### config.mk
export PLATFORM = asap7
export DESIGN_NAME = ex_operand_stage_flat
export DESIGN_NICKNAME = d
export VERILOG_FILES = /design/src/rtl/ex_operand_stage_pkg.sv /design/src/rtl/ex_operand_stage_if.sv /design/src/rtl/ex_operand_stage_fwd.sv /design/src/rtl/ex_operand_stage.sv /design/src/flat_wrapper.sv
export SDC_FILE = /design/constraint.sdc
export NUM_CORES = 1
export LEC_CHECK = 0
export ABC_CLOCK_PERIOD_IN_PS = 1960
export BUFFER_PORTS_ARGS = -buffer_cell BUFx4_ASAP7_75t_R
export CAP_MARGIN = 25
export CORE_MARGIN = 1.5
export CORE_UTILIZATION = 55
export CORNER = WC
export CTS_CLUSTER_DIAMETER = 25
export DETAILED_ROUTE_END_ITERATION = 16
export PLACE_DENSITY = 0.86
export SYNTH_ARGS = -nofsm -noshare
export SYNTH_HDL_FRONTEND = slang
export SYNTH_HIERARCHICAL = 1
export SYNTH_MINIMUM_KEEP_SIZE = 0
export SYNTH_SLANG_ARGS = --single-unit
### constraint.sdc
# times in ps, capacitances in fF
create_clock -name clk -period 1960 [get_ports clk]
set_input_delay 392 -clock clk [delete_from_list [all_inputs] [get_ports clk]]
set_output_delay 392 -clock clk [all_outputs]
set_load 5 [all_outputs]
### src/rtl/ex_operand_stage_pkg.sv
`default_nettype none
// ============================================================================
// Module   : ex_operand_stage_pkg
// Brief    : Shared widths, types and ALU op encodings for the EX operand stage.
// Revision : 1.0
// ============================================================================
package ex_operand_stage_pkg;

    localparam int DATA_W = 16;
    localparam int REG_AW = 3;
    localparam int OP_W   = 3;

    typedef logic [DATA_W-1:0] data_t;
    typedef logic [REG_AW-1:0] reg_t;
    typedef logic [OP_W-1:0]   op_t;

    typedef enum logic [OP_W-1:0] {
        OP_LBI = 3'b000,
        OP_XOR = 3'b001,
        OP_SHL = 3'b010,
        OP_SHR = 3'b011,
        OP_OR  = 3'b100,
        OP_AND = 3'b101,
        OP_ADD = 3'b110,
        OP_SUB = 3'b111
    } alu_op_e;

    // Writer hits a reader when it is live, writes, and targets the same full-width tag.
    function automatic logic tag_hit(input logic live, input logic wr_en,
                                     input reg_t wr_tag, input reg_t rd_tag);
        return live & wr_en & (wr_tag == rd_tag);
    endfunction

endpackage
`default_nettype wire

### src/rtl/ex_operand_stage_if.sv
`default_nettype none
// ============================================================================
// Module   : ex_operand_stage_if
// Brief    : Decode/RF/forwarding/ALU bus around the EX operand stage.
// Revision : 1.0
// ============================================================================
interface ex_operand_stage_if;
    import ex_operand_stage_pkg::*;

    logic  idValid;
    logic  idReady;
    op_t   idOp;
    reg_t  idRs1;
    reg_t  idRs2;
    reg_t  idRd;
    logic  idWrEn;
    logic  idUseImm;
    data_t idImm;
    data_t rfData1;
    data_t rfData2;
    data_t exResult;
    data_t wbData;
    reg_t  wbRd;
    logic  wbWrEn;
    logic  stall;
    logic  flush;
    logic  exValid;
    op_t   exOp;
    data_t exSrc1;
    data_t exSrc2;
    reg_t  exRd;
    logic  exWrEn;

    modport master (
        output idValid, idOp, idRs1, idRs2, idRd, idWrEn, idUseImm, idImm,
               rfData1, rfData2, exResult, wbData, wbRd, wbWrEn, stall, flush,
        input  idReady, exValid, exOp, exSrc1, exSrc2, exRd, exWrEn
    );

    modport slave (
        input  idValid, idOp, idRs1, idRs2, idRd, idWrEn, idUseImm, idImm,
               rfData1, rfData2, exResult, wbData, wbRd, wbWrEn, stall, flush,
        output idReady, exValid, exOp, exSrc1, exSrc2, exRd, exWrEn
    );
endinterface
`default_nettype wire

### src/rtl/ex_operand_stage_fwd.sv
`default_nettype none
// ============================================================================
// Module   : ex_operand_stage_fwd
// Brief    : Per-source operand forwarding mux (EX > WB > register file).
// Revision : 1.0
// ============================================================================
module ex_operand_stage_fwd
    import ex_operand_stage_pkg::*;
(
    input  reg_t  tag_i,
    input  data_t rf_data_i,
    input  logic  ex_valid_i,
    input  logic  ex_wr_en_i,
    input  reg_t  ex_rd_i,
    input  data_t ex_result_i,
    input  logic  wb_wr_en_i,
    input  reg_t  wb_rd_i,
    input  data_t wb_data_i,
    output data_t data_o,
    output logic  wb_hit_o
);
    logic w_ex_hit;

    assign w_ex_hit = tag_hit(ex_valid_i, ex_wr_en_i, ex_rd_i, tag_i);
    assign wb_hit_o = tag_hit(1'b1, wb_wr_en_i, wb_rd_i, tag_i);

    // EX holds the younger producer, so it shadows a same-tag WB write.
    assign data_o = w_ex_hit ? ex_result_i :
                    wb_hit_o ? wb_data_i   : rf_data_i;

endmodule
`default_nettype wire

### src/rtl/ex_operand_stage.sv
`default_nettype none
// ============================================================================
// Module   : ex_operand_stage
// Brief    : Decode->execute pipeline register with operand forwarding,
//            stall hold (with WB refresh) and branch flush.
// Revision : 1.0
// ============================================================================
module ex_operand_stage
    import ex_operand_stage_pkg::*;
(
    input  logic               clk,
    input  logic               rst,
    ex_operand_stage_if.slave  bus
);
    logic  valid_q;
    logic  wr_en_q;
    op_t   op_q;
    data_t src1_q;
    data_t src2_q;
    reg_t  rd_q;
    reg_t  rs1_q;
    reg_t  rs2_q;
    logic  use_imm_q;

    reg_t  w_tag1;
    reg_t  w_tag2;
    data_t w_fwd1;
    data_t w_fwd2;
    logic  w_wb_hit1;
    logic  w_wb_hit2;

    // While stalled the muxes look at the held tags so WB can refresh stale operands.
    assign w_tag1 = bus.stall ? rs1_q : bus.idRs1;
    assign w_tag2 = bus.stall ? rs2_q : bus.idRs2;

    ex_operand_stage_fwd u_fwd1 (
        .tag_i       (w_tag1),
        .rf_data_i   (bus.rfData1),
        .ex_valid_i  (valid_q),
        .ex_wr_en_i  (wr_en_q),
        .ex_rd_i     (rd_q),
        .ex_result_i (bus.exResult),
        .wb_wr_en_i  (bus.wbWrEn),
        .wb_rd_i     (bus.wbRd),
        .wb_data_i   (bus.wbData),
        .data_o      (w_fwd1),
        .wb_hit_o    (w_wb_hit1)
    );

    ex_operand_stage_fwd u_fwd2 (
        .tag_i       (w_tag2),
        .rf_data_i   (bus.rfData2),
        .ex_valid_i  (valid_q),
        .ex_wr_en_i  (wr_en_q),
        .ex_rd_i     (rd_q),
        .ex_result_i (bus.exResult),
        .wb_wr_en_i  (bus.wbWrEn),
        .wb_rd_i     (bus.wbRd),
        .wb_data_i   (bus.wbData),
        .data_o      (w_fwd2),
        .wb_hit_o    (w_wb_hit2)
    );

    always_ff @(posedge clk) begin
        if (rst) begin
            valid_q   <= 1'b0;
            wr_en_q   <= 1'b0;
            op_q      <= '0;
            src1_q    <= '0;
            src2_q    <= '0;
            rd_q      <= '0;
            rs1_q     <= '0;
            rs2_q     <= '0;
            use_imm_q <= 1'b0;
        end else if (bus.flush) begin
            valid_q <= 1'b0;
            wr_en_q <= 1'b0;
        end else if (bus.stall) begin
            if (w_wb_hit1)
                src1_q <= bus.wbData;
            if (w_wb_hit2 && !use_imm_q)
                src2_q <= bus.wbData;
        end else begin
            valid_q   <= bus.idValid;
            wr_en_q   <= bus.idValid & bus.idWrEn;
            op_q      <= bus.idOp;
            src1_q    <= w_fwd1;
            src2_q    <= bus.idUseImm ? bus.idImm : w_fwd2;
            rd_q      <= bus.idRd;
            rs1_q     <= bus.idRs1;
            rs2_q     <= bus.idRs2;
            use_imm_q <= bus.idUseImm;
        end
    end

    assign bus.idReady = ~bus.stall & ~rst;
    assign bus.exValid = valid_q;
    assign bus.exOp    = op_q;
    assign bus.exSrc1  = src1_q;
    assign bus.exSrc2  = src2_q;
    assign bus.exRd    = rd_q;
    assign bus.exWrEn  = wr_en_q & valid_q;

endmodule
`default_nettype wire

### src/flat_wrapper.sv
// flat-port wrapper written by rule: the top's interface ports become plain ports
module ex_operand_stage_flat import ex_operand_stage_pkg::*;
  (clk, rst, bus_idValid, bus_idOp, bus_idRs1, bus_idRs2, bus_idRd, bus_idWrEn, bus_idUseImm, bus_idImm, bus_rfData1, bus_rfData2, bus_exResult, bus_wbData, bus_wbRd, bus_wbWrEn, bus_stall, bus_flush, bus_idReady, bus_exValid, bus_exOp, bus_exSrc1, bus_exSrc2, bus_exRd, bus_exWrEn);
  ex_operand_stage_if bus_i ();
  input  logic clk;
  input  logic rst;
  input wire logic [$bits(bus_i.idValid)-1:0] bus_idValid;
  input wire logic [$bits(bus_i.idOp)-1:0] bus_idOp;
  input wire logic [$bits(bus_i.idRs1)-1:0] bus_idRs1;
  input wire logic [$bits(bus_i.idRs2)-1:0] bus_idRs2;
  input wire logic [$bits(bus_i.idRd)-1:0] bus_idRd;
  input wire logic [$bits(bus_i.idWrEn)-1:0] bus_idWrEn;
  input wire logic [$bits(bus_i.idUseImm)-1:0] bus_idUseImm;
  input wire logic [$bits(bus_i.idImm)-1:0] bus_idImm;
  input wire logic [$bits(bus_i.rfData1)-1:0] bus_rfData1;
  input wire logic [$bits(bus_i.rfData2)-1:0] bus_rfData2;
  input wire logic [$bits(bus_i.exResult)-1:0] bus_exResult;
  input wire logic [$bits(bus_i.wbData)-1:0] bus_wbData;
  input wire logic [$bits(bus_i.wbRd)-1:0] bus_wbRd;
  input wire logic [$bits(bus_i.wbWrEn)-1:0] bus_wbWrEn;
  input wire logic [$bits(bus_i.stall)-1:0] bus_stall;
  input wire logic [$bits(bus_i.flush)-1:0] bus_flush;
  output wire logic [$bits(bus_i.idReady)-1:0] bus_idReady;
  output wire logic [$bits(bus_i.exValid)-1:0] bus_exValid;
  output wire logic [$bits(bus_i.exOp)-1:0] bus_exOp;
  output wire logic [$bits(bus_i.exSrc1)-1:0] bus_exSrc1;
  output wire logic [$bits(bus_i.exSrc2)-1:0] bus_exSrc2;
  output wire logic [$bits(bus_i.exRd)-1:0] bus_exRd;
  output wire logic [$bits(bus_i.exWrEn)-1:0] bus_exWrEn;
  assign bus_i.idValid = bus_idValid;
  assign bus_i.idOp = bus_idOp;
  assign bus_i.idRs1 = bus_idRs1;
  assign bus_i.idRs2 = bus_idRs2;
  assign bus_i.idRd = bus_idRd;
  assign bus_i.idWrEn = bus_idWrEn;
  assign bus_i.idUseImm = bus_idUseImm;
  assign bus_i.idImm = bus_idImm;
  assign bus_i.rfData1 = bus_rfData1;
  assign bus_i.rfData2 = bus_rfData2;
  assign bus_i.exResult = bus_exResult;
  assign bus_i.wbData = bus_wbData;
  assign bus_i.wbRd = bus_wbRd;
  assign bus_i.wbWrEn = bus_wbWrEn;
  assign bus_i.stall = bus_stall;
  assign bus_i.flush = bus_flush;
  assign bus_idReady = bus_i.idReady;
  assign bus_exValid = bus_i.exValid;
  assign bus_exOp = bus_i.exOp;
  assign bus_exSrc1 = bus_i.exSrc1;
  assign bus_exSrc2 = bus_i.exSrc2;
  assign bus_exRd = bus_i.exRd;
  assign bus_exWrEn = bus_i.exWrEn;
  ex_operand_stage u_core (.clk(clk), .rst(rst), .bus(bus_i));
endmodule
### asap7_excerpts/config.mk
# Some lines of asap7/config.mk
# The design's config.mk overrides what is set with ?=.
export DONT_USE_CELLS          = *x1p*_ASAP7* *xp*_ASAP7*
export DONT_USE_CELLS          += SDF* ICG*
export IO_PLACER_H             ?= M4
export IO_PLACER_V             ?= M5
export MIN_ROUTING_LAYER       ?= M2
export MIN_CLK_ROUTING_LAYER   ?= M4
export MAX_ROUTING_LAYER       ?= M7
### asap7_excerpts/tech.lef
# Some lines of asap7/lef/asap7_tech_1x_201209.lef
LAYER M1
  TYPE ROUTING ;
  DIRECTION VERTICAL ;
  PITCH 0.036 ;
  WIDTH 0.018 ;
END M1
LAYER M2
  TYPE ROUTING ;
  DIRECTION HORIZONTAL ;
  WIDTH 0.018 ;
  PITCH 0.045 0.036 ;
END M2
LAYER M3
  TYPE ROUTING ;
  DIRECTION VERTICAL ;
  PITCH 0.036 ;
  WIDTH 0.018 ;
END M3
LAYER M4
  TYPE ROUTING ;
  DIRECTION HORIZONTAL ;
  PITCH 0.048 ;
  WIDTH 0.024 ;
END M4
LAYER M5
  TYPE ROUTING ;
  DIRECTION VERTICAL ;
  PITCH 0.048 ;
  WIDTH 0.024 ;
END M5
LAYER M6
  TYPE ROUTING ;
  DIRECTION HORIZONTAL ;
  PITCH 0.064 ;
  WIDTH 0.032 ;
END M6
LAYER M7
  TYPE ROUTING ;
  DIRECTION VERTICAL ;
  PITCH 0.064 ;
  WIDTH 0.032 ;
  TYPE ROUTING ;
  DIRECTION VERTICAL ;
END M7
# Some lines of asap7/lef/asap7sc7p5t_28_R_1x_220121a.lef
SITE asap7sc7p5t
  CLASS CORE ;
  SIZE 0.054 BY 0.270 ;
END asap7sc7p5t
### asap7_excerpts/setRC.tcl
# Some lines of asap7/setRC.tcl
# kohm/um and fF/um, for estimates until the routed wires are extracted.
set_layer_rc -layer M2 -resistance 4.62311E-02 -capacitance 1.84542E-01
set_layer_rc -layer M3 -resistance 3.63251E-02 -capacitance 1.53955E-01
set_layer_rc -layer M4 -resistance 2.03083E-02 -capacitance 1.89434E-01
set_layer_rc -layer M5 -resistance 1.93005E-02 -capacitance 1.71593E-01
set_layer_rc -layer M6 -resistance 1.18619E-02 -capacitance 1.76146E-01
set_layer_rc -layer M7 -resistance 1.25311E-02 -capacitance 1.47030E-01
set_wire_rc -signal -resistance 3.23151E-02 -capacitance 1.73323E-01
set_wire_rc -clock -resistance 5.13971E-02 -capacitance 1.44549E-01
### asap7_excerpts/cells.lib
/* Parts of the Liberty data used for synthesis and timing (excerpt, values as in the source).
   Cells: for some kinds of gate, the type with the most total area after synthesis of the first
   run. It also covers part of the worst setup path after layout of the first run. Some of that
   path's arcs have their delay table, in full. The other tables are samples, cut to their first
   index points. Units and nominal conditions, the same in each file, are given once. Other cells,
   attributes and tables are omitted. */
/* asap7/lib/NLDM/asap7sc7p5t_AO_RVT_SS_nldm_211120.lib.gz */
library (asap7sc7p5t_AO_RVT_SS_nldm_211120) {
  delay_model : table_lookup;
  capacitive_load_unit (1,ff);
  leakage_power_unit : "1pW";
  time_unit : "1ps";
  voltage_unit : "1V";
  nom_temperature : 100;
  nom_voltage : 0.63;
  operating_conditions (PVT_0P63V_100C) {
    process : 1;
    temperature : 100;
    voltage : 0.63;
  }
  cell (AO21x1_ASAP7_75t_R) {
    area : 0.08748;
    leakage_power () {
      value : 1595.57;
    }
    pin (Y) {
      direction : output;
      function : "(A1 * A2) + (B)";
    }
    pin (A1) {
      direction : input;
      capacitance : 0.514506;
      rise_capacitance : 0.514506;
      fall_capacitance : 0.50706;
    }
    pin (A2) {
      direction : input;
      capacitance : 0.528252;
      rise_capacitance : 0.528014;
      fall_capacitance : 0.528252;
    }
    pin (B) {
      direction : input;
      capacitance : 0.529141;
      rise_capacitance : 0.525341;
      fall_capacitance : 0.529141;
    }
  }
}
/* asap7/lib/NLDM/asap7sc7p5t_INVBUF_RVT_SS_nldm_220122.lib.gz */
library (asap7sc7p5t_INVBUF_RVT_SS_nldm_211120) {
  lu_table_template (delay_template_7x7_x1) {
    variable_1 : input_net_transition;
    variable_2 : total_output_net_capacitance;
  }
  cell (INVx4_ASAP7_75t_R) {
    area : 0.08748;
    pin (Y) {
      direction : output;
      function : "!A";
      timing () {
        related_pin : "A";
        timing_sense : negative_unate;
        timing_type : combinational;
        cell_fall (delay_template_7x7_x1) {
          index_1 ("5, 10, 20, 40, 80, 160, 320");
          index_2 ("2.88, 5.76, 11.52, 23.04, 46.08, 92.16, 184.32");
          values ( \
            "7.70976, 11.2413, 18.2451, 32.2159, 60.1782, 116.112, 227.898", \
            "9.56496, 13.1347, 20.1504, 34.0861, 62.0793, 117.882, 229.699", \
            "12.7485, 16.8706, 24.0388, 38.1007, 66.0984, 121.776, 233.512", \
            "17.1784, 22.9865, 31.6428, 45.6489, 73.6816, 129.7, 241.129", \
            "23.169, 31.2518, 43.417, 60.9618, 89.1489, 144.35, 255.389", \
            "31.1597, 42.3885, 59.3723, 84.2743, 119.596, 175.844, 287.706", \
            "41.7039, 57.6585, 81.3109, 115.935, 165.69, 236.954, 350.07" \
          );
        }
      }
    }
    pin (A) {
      direction : input;
      capacitance : 2.17094;
      rise_capacitance : 2.17094;
      fall_capacitance : 2.16903;
    }
  }
}
/* asap7/lib/NLDM/asap7sc7p5t_SEQ_RVT_SS_nldm_220123.lib */
library (asap7sc7p5t_SEQ_RVT_SS_nldm_220123) {
  power_lut_template (passive_power_template_7x1) {
    variable_1 : input_transition_time;
  }
  cell (DFFHQNx1_ASAP7_75t_R) {
    area : 0.2916;
    leakage_power () {
      value : 3148.24;
    }
    pin (QN) {
      direction : output;
      function : "IQN";
    }
    pin (CLK) {
      direction : input;
      capacitance : 0.446638;
      rise_capacitance : 0.446567;
      fall_capacitance : 0.446638;
      internal_power () {
        when : "(!D * !QN)";
        fall_power (passive_power_template_7x1) {
          index_1 ("5, 10, 20");
          values ( \
            "0.451302, 0.449199, 0.445102" \
          );
        }
      }
    }
    pin (D) {
      direction : input;
      capacitance : 0.524726;
      rise_capacitance : 0.524726;
      fall_capacitance : 0.518657;
    }
    ff (IQN,IQNN) {
      clocked_on : "CLK";
      next_state : "!D";
    }
  }
}
/* asap7/lib/NLDM/asap7sc7p5t_SIMPLE_RVT_SS_nldm_211120.lib.gz */
library (asap7sc7p5t_SIMPLE_RVT_SS_nldm_211120) {
  lu_table_template (delay_template_7x7_x1) {
    variable_1 : input_net_transition;
    variable_2 : total_output_net_capacitance;
  }
  power_lut_template (power_template_7x7_x1) {
    variable_1 : input_transition_time;
    variable_2 : total_output_net_capacitance;
  }
  cell (AND2x2_ASAP7_75t_R) {
    area : 0.08748;
    leakage_power () {
      value : 2258.46;
    }
    pin (Y) {
      direction : output;
      function : "(A * B)";
      internal_power () {
        related_pin : "B";
        rise_power (power_template_7x7_x1) {
          index_1 ("5, 10, 20");
          index_2 ("1.44, 2.88");
          values ( \
            "0.138848, 0.144898", \
            "0.13715, 0.142799", \
            "0.133599, 0.138831" \
          );
        }
      }
    }
    pin (A) {
      direction : input;
      capacitance : 0.447496;
      rise_capacitance : 0.447496;
      fall_capacitance : 0.437154;
    }
    pin (B) {
      direction : input;
      capacitance : 0.490388;
      rise_capacitance : 0.489888;
      fall_capacitance : 0.490388;
    }
  }
  cell (OR4x2_ASAP7_75t_R) {
    area : 0.11664;
    pin (Y) {
      direction : output;
      function : "(A) + (B) + (C) + (D)";
      timing () {
        related_pin : "D";
        timing_sense : positive_unate;
        timing_type : combinational;
        cell_fall (delay_template_7x7_x1) {
          index_1 ("5, 10, 20, 40, 80, 160, 320");
          index_2 ("1.44, 2.88, 5.76, 11.52, 23.04, 46.08, 92.16");
          values ( \
            "70.5259, 77.8506, 89.2676, 107.513, 138.646, 196.031, 308.098", \
            "71.624, 78.9648, 90.3774, 108.695, 139.78, 197.124, 309.219", \
            "73.4772, 80.8113, 92.2387, 110.545, 141.662, 198.991, 311.07", \
            "76.6052, 83.9316, 95.3649, 113.635, 144.793, 202.13, 314.197", \
            "82.3761, 89.707, 101.082, 119.359, 150.543, 207.926, 319.977", \
            "90.5438, 98.1968, 110.003, 128.735, 160.209, 217.711, 329.719", \
            "102.34, 110.359, 122.743, 142.37, 174.654, 232.854, 345.118" \
          );
        }
      }
    }
    pin (A) {
      direction : input;
      capacitance : 0.552405;
      rise_capacitance : 0.552405;
      fall_capacitance : 0.549539;
    }
    pin (B) {
      direction : input;
      capacitance : 0.507768;
      rise_capacitance : 0.502004;
      fall_capacitance : 0.507768;
    }
    pin (C) {
      direction : input;
      capacitance : 0.505396;
      rise_capacitance : 0.498599;
      fall_capacitance : 0.505396;
    }
    pin (D) {
      direction : input;
      capacitance : 0.523285;
      rise_capacitance : 0.51394;
      fall_capacitance : 0.523285;
    }
  }
}
# == The excerpt's cells in the synthesized netlist of the first run ==
# synth_cells_by_type
cell,count,total_area_um2
DFFHQNx1,47,13.705
AND2x2,70,6.124
AO21x1,65,5.686
OR4x2,2,0.233
INVx4,1,0.087
types not in the excerpt (25),301,29.073
all cells,486,54.908

# == Cell delays on the worst setup path of the routed design of the first run ==
# Extracted parasitics: loads include the wires, and delays are computed at the effective capacitance, not at the whole load.
# layout_launch
path_kind,input port to flip-flop
port_arrival_ps,392.0
# layout_path_arcs
cell,arc,edges,wire_delay_in_ps,in_slew_ps,load_fF,cell_delay_ps,out_arrival_ps
BUFx4,A->Y,rise->rise,0.0,0.1,25.50,66.4,458.4
INVx4,A->Y,rise->fall,8.5,110.3,36.33,81.8,548.8
NAND2x1,A->Y,fall->rise,12.5,127.9,1.25,51.1,612.4
OAI21x1,B->Y,rise->fall,0.1,55.1,2.32,33.7,646.2
XOR2x1,A->Y,fall->fall,0.2,51.1,0.59,44.9,691.3
OR4x2,D->Y,fall->fall,0.0,23.6,14.09,115.3,806.7
INVx6,A->Y,fall->rise,4.3,98.9,12.03,43.1,854.0
INVx1,A->Y,rise->fall,4.2,58.0,0.68,20.4,878.6
AO21x2,A2->Y,fall->fall,0.1,20.7,25.83,100.6,979.3
NAND2x1,B->Y,fall->rise,8.7,150.6,0.73,40.2,1028.2
OA211x2,B->Y,rise->rise,0.1,46.3,0.60,45.7,1073.9
# layout_capture
arrival_ps,1074.0
required_ps,2022.1
path_slack_ps,948.1

==> results_dict.tcl, run 1 <==
set metrics [dict create \
    synth-seq-area-share 0.250 \
    critPathKind "in2reg" \
    grt.overflow.total 0 \
    setup_tns_ps 0 \
    irDropWorstVdd_v 0.000369 \
    final_nets 663 \
    clkSinkCount 47 \
    slew_headroom 0.208 \
    avgSynthCellArea_um2 0.113 \
    synth_cell_types 30 \
    cts.path.max_buffers 2 \
    period_needed_ps 1012 \
    synth_top_cell_area_share 0.250 \
    synth.area.top_cells "DFFHQNx1 (25%), AND2x2 (11%), AO21x1 (10%)" \
    cp.required_ps 2022 \
    cts_hold_buf 0 \
    root_buffer "BUFx2" \
    final_common_cell "BUFx4" \
    n_antenna_cell 0 \
    floorplan.initialDensity 0.569 \
    cts_setup_buffers 0 \
    dieArea_um2 169 \
    place_area_um2 64.9 \
    synthFlopType "DFFHQNx1" \
    dr.pass1.iters 5 \
    critPathLaunchType "input port" \
    grt_max_degree 48 \
    setup_violations 0 \
    cp_common_cell "NAND2x1" \
    ios 144 \
    nFillCells 515 \
    cp_cell_sequence "BUFx4 -> INVx4 -> NAND2x1 -> OAI21x1 -> XOR2x1 -> OR4x2 -> INVx6 -> INVx1 -> AO21x2 -> NAND2x1 -> OA211x2" \
    power_switching_w 0.0000189 \
    drt_wl_total_um 1370 \
    rows 36 \
    finalHoldViolCount 0 \
    tightest_slew_ps 253 \
    clkSlewWorstSetupHoldPaths_ps 69 \
    leakagePower_nw 874 \
    vias_per_cell 7.05 \
    clkPwrFrac 0.191 \
    rsz0062_at_grt "false" \
    syn_inst 486 \
    maxCapViolCount 0 \
    async_flop_share 0 \
    clock_latency_ps 87 \
    p_sw_frac 0.303 \
    stdcell_count 633 \
    fin_util 0.679 \
    num_vias 4464 \
    grt_usage 0.0977 \
    cts-buffers-inserted 5 \
    stdcell_area_um2 65.6 \
    ys_warn_count 35 \
    hold_path_class "reg2reg" \
    skew_ps 10.6 \
    synth-seq-cells 47 \
    dp_hpwl_um 1080 \
    dieHeight_um 13.0 \
    cts_max_level 2 \
    cp.arrival_ps 1074 \
    fin_crit_sh 0.516 \
    io_buffers 143 \
    intPower_w 0.0000427 \
    pwr-share-seq 0.405 \
    crit_fanout 47 \
    cts_tree "built" \
    yosys.area.top_type "DFFHQNx1" \
    drtIter0Drc 145 \
    slew_violations 0 \
    gp_congestion 0.540 \
    comb_power_share 0.404 \
    syn-num-nets 589 \
    status "finished clean" \
    drc 0 \
    grt_pass1_vias 4393 \
    final_cell_mix "BUFx4 (143), AND2x2 (70), AO21x1 (65), DFFHQNx1 (47), INVx1 (45)" \
    grt_pass1_wl_um 2140 \
    antenna_left 0 \
    report.power.total_w 0.0000625 \
    worstSetupEndpointType "register" \
    fmax_mhz 988 \
    cts_resized 0 \
    drive_above_1_share 0.597 \
    critical_path.max_stage_delay_ps 115 \
    areaGrowthSynthToFinish_pct 19.5 \
    power.density_nw_per_um2 952 \
    wl_per_cell_um 2.17 \
    synth_area_um2 54.9 \
    dieWidth_um 13.0 \
    slowest_stage "OR4x2" \
    dp.cells 625 \
    core_area_um2 96.6 \
]
layout make-up:
cell class,count,area [µm²],share of cell area
Clock inverter,2,0.175,0.00267
Timing Repair Buffer,143,14.6,0.222
Tap cell,72,2.10,0.0320
Multi-Input combinational cell,314,32.1,0.490
Clock buffer,6,0.569,0.00866
Inverter,49,2.35,0.0358
Sequential cell,47,13.7,0.209
cells in the mapped netlist (3+ instances only):
| library cell | count |
|---|---|
| DFFHQNx1 | 47 |
| BUFx6f | 7 |
| OAI21x1 | 7 |
| OR2x2 | 32 |
| OA211x2 | 31 |
| XOR2x2 | 4 |
| AO32x1 | 15 |
| XNOR2x2 | 6 |
| NAND2x1 | 35 |
| NOR2x1 | 3 |
| BUFx3 | 20 |
| INVx1 | 45 |
| AND2x2 | 70 |
| OA22x2 | 32 |
| BUFx2 | 47 |
| AO21x1 | 65 |
sequential cells by signal, indices dropped and copies added, names as in the netlist:
register / count
u_core/bus.exOp: 3
u_core/bus.exRd: 3
u_core/bus.exSrc1: 16
u_core/bus.exSrc2: 16
u_core/bus.exValid: 1
u_core/rs1_q: 3
u_core/rs2_q: 3
u_core/use_imm_q: 1
u_core/wr_en_q: 1
stage by stage:
| step | hold slack [ps] | setup WS (ps) |
|---|---|---|
| floorplan | 131 | 959 |
| global placement | 94.0 | 898 |
| detailed placement | 94.8 | 879 |
| CTS | 93.2 | 972 |
| global route | 95.7 | 939 |
| finish | 93.2 | 948 |
per-layer routing:
metal | up-vias | track usage | wire length, µm
M1 | 1736 | - | -
M2 | 2265 | 0.212 | 479
M3 | 367 | 0.187 | 613
M4 | 94 | 0.0331 | 171
M5 | 2 | 0.0473 | 109
M6 | 0 | 0 | 0
M7 | - | 0 | 0
logic make-up (layout without fill, tap and decap cells):
family / after synthesis / in the layout / synth area share
compound gates: 153 / 153 / 0.307
flops: 47 / 47 / 0.250
buf+inv: 125 / 200 / 0.165
simple gates: 149 / 149 / 0.243
xor+xnor: 12 / 12 / 0.0356
power groups by stage:
stage,logic [W],registers (W),clock network [W]
finish,0.0000253,0.0000253,0.0000119
global route,0.0000262,0.0000254,0.0000126
CTS,0.0000253,0.0000253,0.0000120
detailed placement,0.0000252,0.0000262,0
global placement,0.0000249,0.0000262,0
floorplan,0.0000192,0.0000261,0
critical path: cells and delay by family:
family          cells  cell delay (ps)
xor+xnor            1               45
compound gates      3              180
buf+inv             4              212
simple gates        3              207
path summary, 6_finish.rpt:
path / depth (start not counted) / start / end / slack, ps
worst max register to register: 8 / u_core/rs1_q[2] / u_core/bus.exSrc1[7] / 1367
worst min register to register: 2 / u_core/bus.exSrc2[4] / u_core/bus.exSrc2[4] / 93
worst max-delay path: 11 / bus_stall / u_core/bus.exSrc1[7] / 948
worst min-delay path: 2 / u_core/bus.exSrc2[4] / u_core/bus.exSrc2[4] / 93
No activity file was read; power rests on OpenSTA's default activity.
==> run 2: changes to the inputs <==
--- a/config.mk
+++ b/config.mk
@@ -5,15 +5,16 @@
 export SDC_FILE = /design/constraint.sdc
 export NUM_CORES = 1
 export LEC_CHECK = 0
-export ABC_CLOCK_PERIOD_IN_PS = 1960
+export ABC_AREA = 1
+export ABC_CLOCK_PERIOD_IN_PS = 820
 export BUFFER_PORTS_ARGS = -buffer_cell BUFx4_ASAP7_75t_R
 export CAP_MARGIN = 25
 export CORE_MARGIN = 1.5
-export CORE_UTILIZATION = 55
+export CORE_UTILIZATION = 50
 export CORNER = WC
 export CTS_CLUSTER_DIAMETER = 25
 export DETAILED_ROUTE_END_ITERATION = 16
-export PLACE_DENSITY = 0.86
+export PLACE_DENSITY = 0.79
 export SYNTH_ARGS = -nofsm -noshare
 export SYNTH_HDL_FRONTEND = slang
 export SYNTH_HIERARCHICAL = 1
==> constraint.sdc (replaced) <==
# times in ps, capacitances in fF
create_clock -name clk -period 820 [get_ports clk]
set_input_delay 164 -clock clk [delete_from_list [all_inputs] [get_ports clk]]
set_output_delay 164 -clock clk [all_outputs]
set_load 5 [all_outputs]
==> run 2 against run 1 <==
Synthesized cell count grew 36%. Routed wire length increased by 33%. Critical path depth rose by 1. Count of clock-buffer cells in the layout stayed put. Sequential share of layout area decreased by 5.4 points. Synthesized area increased by 37%. Sequential power up 140%. Via count up 30%. Core utilization shrank 8.5 points. Non-clock buffer count rose by 10. First-iteration DRC count is 40% lower. Largest power group is now combinational cells.
==> results_dict.tcl, run 2 <==
set metrics [dict create \
    status "finished clean" \
    comb_power_share 0.503 \
    crit_fanout 20 \
    synth_top_cell_area_share 0.184 \
    irDropWorstVdd_v 0.000925 \
    fin_crit_sh 0.832 \
    synth-seq-area-share 0.182 \
    cts_resized 0 \
    ios 144 \
    slew_violations 0 \
    synth_comb_area_leader "simple AND/OR/NAND/NOR gates" \
    dp_hpwl_um 1530 \
    synth-seq-cells 47 \
    async_flop_share 0 \
    cp.required_ps 896 \
    power_switching_w 0.0000676 \
    synthSimpleGateAreaFrac 0.384 \
    cts_tree "built" \
    r2r_slack_ps 231 \
    grt.overflow.total 0 \
    power.density_nw_per_um2 1940 \
    synth.area.top_cells "OAI21x1 (18%), DFFHQNx1 (18%), NAND3x1 (14%)" \
    dieHeight_um 15.3 \
    wl_per_cell_um 2.11 \
    post-synth-top-count-cell "INVx1" \
    m3_usage 0.207 \
    cp_cell_sequence "BUFx4 -> INVx2 -> NOR2x1 -> AO21x1 -> XNOR2x2 -> NAND2x2 -> NOR2x1 -> NAND2x1 -> AOI21x1 -> BUFx2 -> OAI21x1 -> NOR2x2" \
    cp.buffers_inverters 3 \
    antenna_left 0 \
    yosys.area.top_type "OAI21x1" \
    maxCapViolCount 0 \
    whs_path_depth 2 \
    drive_above_1_share 0.322 \
    worstSetupEndpointType "register" \
    syn_inst 662 \
    cp_common_cell "NOR2x1" \
    r2r-start "u_core/rs2_q[1]" \
    grt_pass1_wl_um 2860 \
    grt_use_m2 0.203 \
    final_cell_mix "BUFx4 (148), INVx1 (122), OAI21x1 (119), NAND3x1 (65), NOR2x1 (56)" \
    synth_cell_types 29 \
    setup_tns_ps 0 \
    critPathLaunchType "input port" \
    rsz0062_at_grt "false" \
    dp.cells 863 \
    hold_end "u_core/rs2_q[0]" \
    period_needed_ps 682 \
    fmax_mhz 1470 \
    synth_common_cells "INVx1 (124), OAI21x1 (119), NAND3x1 (65)" \
    num_vias 5794 \
    use_m4 0.0301 \
    root_buffer "BUFx4" \
    cts.path.max_buffers 2 \
    dieWidth_um 15.3 \
    synth_fa_ha_area_frac 0 \
    hold_path_class "reg2reg" \
    intPower_w 0.000103 \
    final_nets 883 \
    dr.pass1.iters 4 \
    rows 45 \
    core_area_um2 149 \
    cts-buffers-inserted 5 \
    grt_pass1_vias 5713 \
    cts_setup_buffers 0 \
    gp_congestion 0.580 \
    slowest_stage "BUFx2" \
    n_antenna_cell 0 \
    cts_hold_buf 0 \
    synthFlopType "DFFHQNx1" \
    p_sw_frac 0.394 \
    avgSynthCellArea_um2 0.114 \
    critPathKind "in2reg" \
    cts_max_level 2 \
    skew_ps 5.25 \
    fin_util 0.594 \
    worstHoldStart "u_core/rs2_q[0]" \
    critical_path.max_stage_delay_ps 90 \
    ys_warn_count 35 \
    clkPwrFrac 0.147 \
    syn-num-nets 765 \
    drtIter0Drc 87 \
    path_delay_family "simple AND/OR/NAND/NOR gates" \
    leakagePower_nw 1000 \
    finalHoldViolCount 0 \
    grt_usage 0.0960 \
    grt_max_degree 56 \
    tightest_slew_ps 252 \
    drt_wl_total_um 1830 \
    stdcell_count 869 \
    clkSlewWorstSetupHoldPaths_ps 38 \
    floorplan.initialDensity 0.506 \
    synth_area_um2 75.4 \
    io_buffers 143 \
    vias_per_cell 6.67 \
    rr_worst_depth 10 \
    synth_xor_xnor_area_share 0.0259 \
    areaGrowthSynthToFinish_pct 17.4 \
    busiest_layer "M3" \
    pwr-share-seq 0.350 \
    slew_headroom 0.213 \
    synth_compound_area_frac 0.253 \
    final_common_cell "BUFx4" \
    nFillCells 824 \
    dieArea_um2 233 \
    drc 0 \
    setup_violations 0 \
    r2r-end "u_core/bus.exSrc2[8]" \
    clock_latency_ps 82 \
    clkSinkCount 47 \
    cp.arrival_ps 758 \
]
-- run 2: kinds of logic after synthesis --
group,count (synthesis)
compound gates,172
xor+xnor,12
buf+inv,176
flops,47
simple gates,255
-- run 2: cell type report --
class                   count  area, µm²  share of cell area
multi-input cells         439       50.0               0.565
repair buffers            153       15.4               0.174
flip-flops and latches     47       13.7               0.155
inverters                 134       6.18              0.0698
well taps                  90       2.62              0.0296
clock buffers               6      0.583             0.00659
-- run 2: stage by stage --
step | setup slack (ps) | cell area, µm² | hold slack (ps) | total power, W
floorplan | 81.6 | 75.4 | 98.3 | 0.000129
global placement | 66.5 | 87.9 | 101 | 0.000148
detailed placement | 55.4 | 87.9 | 101 | 0.000149
CTS | 144 | 88.5 | 102 | 0.000172
global route | 122 | 88.5 | 106 | 0.000177
finish | 138 | 88.5 | 102 | 0.000172
-- run 2: metal layers --
layer  routed length (µm)  share of wire
M7                      0              0
M6                      0              0
M5                     76          0.042
M4                    159          0.087
M3                    925           0.51
M2                    669           0.37
-- run 2: worst max-delay path by stage --
stage	start	depth (start not counted)	end
6_report	bus_stall	12	u_core/bus.exSrc2[8]
5_1_grt	bus_stall	12	u_core/bus.exSrc2[8]
4_1_cts	bus_stall	12	u_core/bus.exSrc2[6]
3_5_place_dp	bus_stall	12	u_core/bus.exSrc2[6]
3_3_place_gp	bus_stall	12	u_core/bus.exSrc2[2]
2_1_floorplan	bus_stall	15	u_core/bus.exSrc2[1]
-- run 2: worst reg2reg max path: cells and delay by family, from the launching register on --
kind	cells	stage delay [ps]
simple gates	5	201
compound gates	3	124
flops	1	98
buf+inv	1	90
xor+xnor	1	72
-- run 2: power groups by stage --
stage | logic (W) | registers [W] | clock network (W)
2_1_floorplan | 0.0000668 | 0.0000619 | 0
3_3_place_gp | 0.0000856 | 0.0000620 | 0
3_5_place_dp | 0.0000865 | 0.0000621 | 0
4_1_cts | 0.0000867 | 0.0000601 | 0.0000254
5_1_grt | 0.0000900 | 0.0000602 | 0.0000269
6_report | 0.0000864 | 0.0000600 | 0.0000253
==> run 3: changes to the inputs <==
--- a/config.mk
+++ b/config.mk
@@ -6,15 +6,15 @@
 export NUM_CORES = 1
 export LEC_CHECK = 0
 export ABC_AREA = 1
-export ABC_CLOCK_PERIOD_IN_PS = 820
+export ABC_CLOCK_PERIOD_IN_PS = 640
 export BUFFER_PORTS_ARGS = -buffer_cell BUFx4_ASAP7_75t_R
 export CAP_MARGIN = 25
 export CORE_MARGIN = 1.5
-export CORE_UTILIZATION = 50
+export CORE_UTILIZATION = 55
 export CORNER = WC
 export CTS_CLUSTER_DIAMETER = 25
 export DETAILED_ROUTE_END_ITERATION = 16
-export PLACE_DENSITY = 0.79
+export PLACE_DENSITY = 0.82
 export SYNTH_ARGS = -nofsm -noshare
 export SYNTH_HDL_FRONTEND = slang
 export SYNTH_HIERARCHICAL = 1
==> constraint.sdc (replaced) <==
# times in ps, capacitances in fF
create_clock -name clk -period 640 [get_ports clk]
set_input_delay 128 -clock clk [delete_from_list [all_inputs] [get_ports clk]]
set_output_delay 128 -clock clk [all_outputs]
set_load 5 [all_outputs]
==> run 3 against run 2 <==
Flip-flop and latch count is the same. Setup slack lost 62 ps. Routed wire length shrank 3.4%. Combinational power grew 30%. Clock power grew 49%. Sequential share of layout area shrank 0.20 points. Register-to-register slack lost 120 ps. Critical path type unchanged. Highest routed layer unchanged.
==> results_dict.tcl, run 3 (synthesis results as in run 2) <==
set metrics [dict create \
    status "finished clean" \
    io_buffers 143 \
    final_cell_mix "BUFx4 (148), INVx1 (122), OAI21x1 (119), NAND3x1 (65), NAND2x1 (55)" \
    grt_usage 0.100 \
    place_worst_setup_slack_ps -14.5 \
    dieHeight_um 14.7 \
    fmax_mhz 1770 \
    skew_ps 4.90 \
    slew_headroom 0.204 \
    m3_length_um 900 \
    whs_ps 86.8 \
    cts_setup_buffers 0 \
    hold_path_class "in2reg" \
    power.density_nw_per_um2 2530 \
    rows 42 \
    drtIter0Drc 91 \
    cts-buffers-inserted 5 \
    dp_hpwl_um 1510 \
    crit_fanout 19 \
    drt_wl_total_um 1770 \
    critPathKind "in2reg" \
    worstSetupEndpointType "register" \
    worst_slack_ps 75.5 \
    cp.arrival_ps 629 \
    grt_pass1_vias 5759 \
    setup_violations 0 \
    cts_resized 0 \
    vias_per_cell 6.60 \
    tightest_slew_ps 255 \
    stdcell_area_um2 89.7 \
    dieWidth_um 14.7 \
    final_common_cell "BUFx4" \
    ios 144 \
    cp.required_ps 704 \
    wl_per_cell_um 2.03 \
    floorplan.initialDensity 0.570 \
    fin_crit_sh 0.882 \
    place_area_um2 88.9 \
    clkSinkCount 47 \
    irDropWorstVdd_v 0.00119 \
    final_nets 890 \
    period_needed_ps 564 \
    cts_max_level 2 \
    root_buffer "BUFx4" \
    dr_wl_m4_um 159 \
    grt_max_degree 56 \
    n_antenna_cell 0 \
    dieArea_um2 216 \
    critPathLaunchType "input port" \
    cts_hold_buf 0 \
    grt.overflow.total 0 \
    clkSlewWorstSetupHoldPaths_ps 42 \
    areaGrowthSynthToFinish_pct 19.0 \
    setup_tns_ps 0 \
    finalHoldViolCount 0 \
    dr.pass1.iters 3 \
    drt-m2-wl_um 633 \
    cts_tree "built" \
    antenna_left 0 \
    num_vias 5753 \
    grt_pass1_wl_um 2790 \
    cts.path.max_buffers 2 \
    maxCapViolCount 0 \
    slew_violations 0 \
    core_area_um2 132 \
    drive_above_1_share 0.336 \
    leakagePower_nw 1030 \
    drc 0 \
    gp_congestion 0.574 \
    rsz0062_at_grt "false" \
    clock_latency_ps 84 \
]
## run 3: cell count changes in the layout (fill, tap and decap cells not counted), moves of 2 or more
cell,before,now
INVx3,0,2
AO21x1,29,26
BUFx6f,1,6
NOR2x2,22,24
NOR2x1,56,54
AO21x2,0,3
## run 3: worst max-delay path, stage by stage
cell     delay, ps
BUFx4           37
INVx3           43
NOR2x1          29
AO21x1          54
XOR2x2          63
NOR2x2          63
NAND3x1         47
NAND2x1         23
OAI21x1         26
NOR2x1          25
OAI21x1         33
NOR2x2          24
NOR2x2          17
## run 3: area by class of cell
cell class	instances	area [µm²]
flip-flops and latches	47	13.7
repair buffers	160	16.4
well taps	84	2.45
fillers	785	42.6
multi-input cells	439	50.2
clock buffers	5	0.510
inverters	134	6.20
clock inverters	3	0.292
## run 3: worst paths after layout
path / start / end / slack, ps / depth (start not counted)
worst max-delay path: bus_stall / u_core/bus.exSrc2[10] / 76 / 13
worst min register to register: u_core/bus.exSrc1[11] / u_core/bus.exSrc1[11] / 103 / 2
worst min-delay path: rst / u_core/use_imm_q / 87 / 2
worst max register to register: u_core/rs2_q[1] / u_core/bus.exSrc2[6] / 111 / 10
## run 3: routing by layer
metal,part of all wire,global-route usage,vias up
M1,-,-,2321
M2,0.36,0.208,3047
M3,0.51,0.219,312
M4,0.090,0.0330,73
M5,0.041,0.0233,0
M6,0,0,0
M7,0,0,-
## run 3: power by group
| group | leakage [nW] | switching [W] | internal [W] | total (W) |
|---|---|---|---|---|
| sequential | 129 | 0.00000245 | 0.0000743 | 0.0000769 |
| combinational | 891 | 0.0000642 | 0.0000472 | 0.000112 |
| clock | 13.2 | 0.0000243 | 0.0000135 | 0.0000378 |
## run 3: metrics by stage
step	std cells	power [W]	util
finish	872	0.000227	0.678
detailed placement	864	0.000192	0.672
CTS	872	0.000228	0.678
global route	872	0.000234	0.678
floorplan	662	0.000166	-
global placement	864	0.000191	0.672
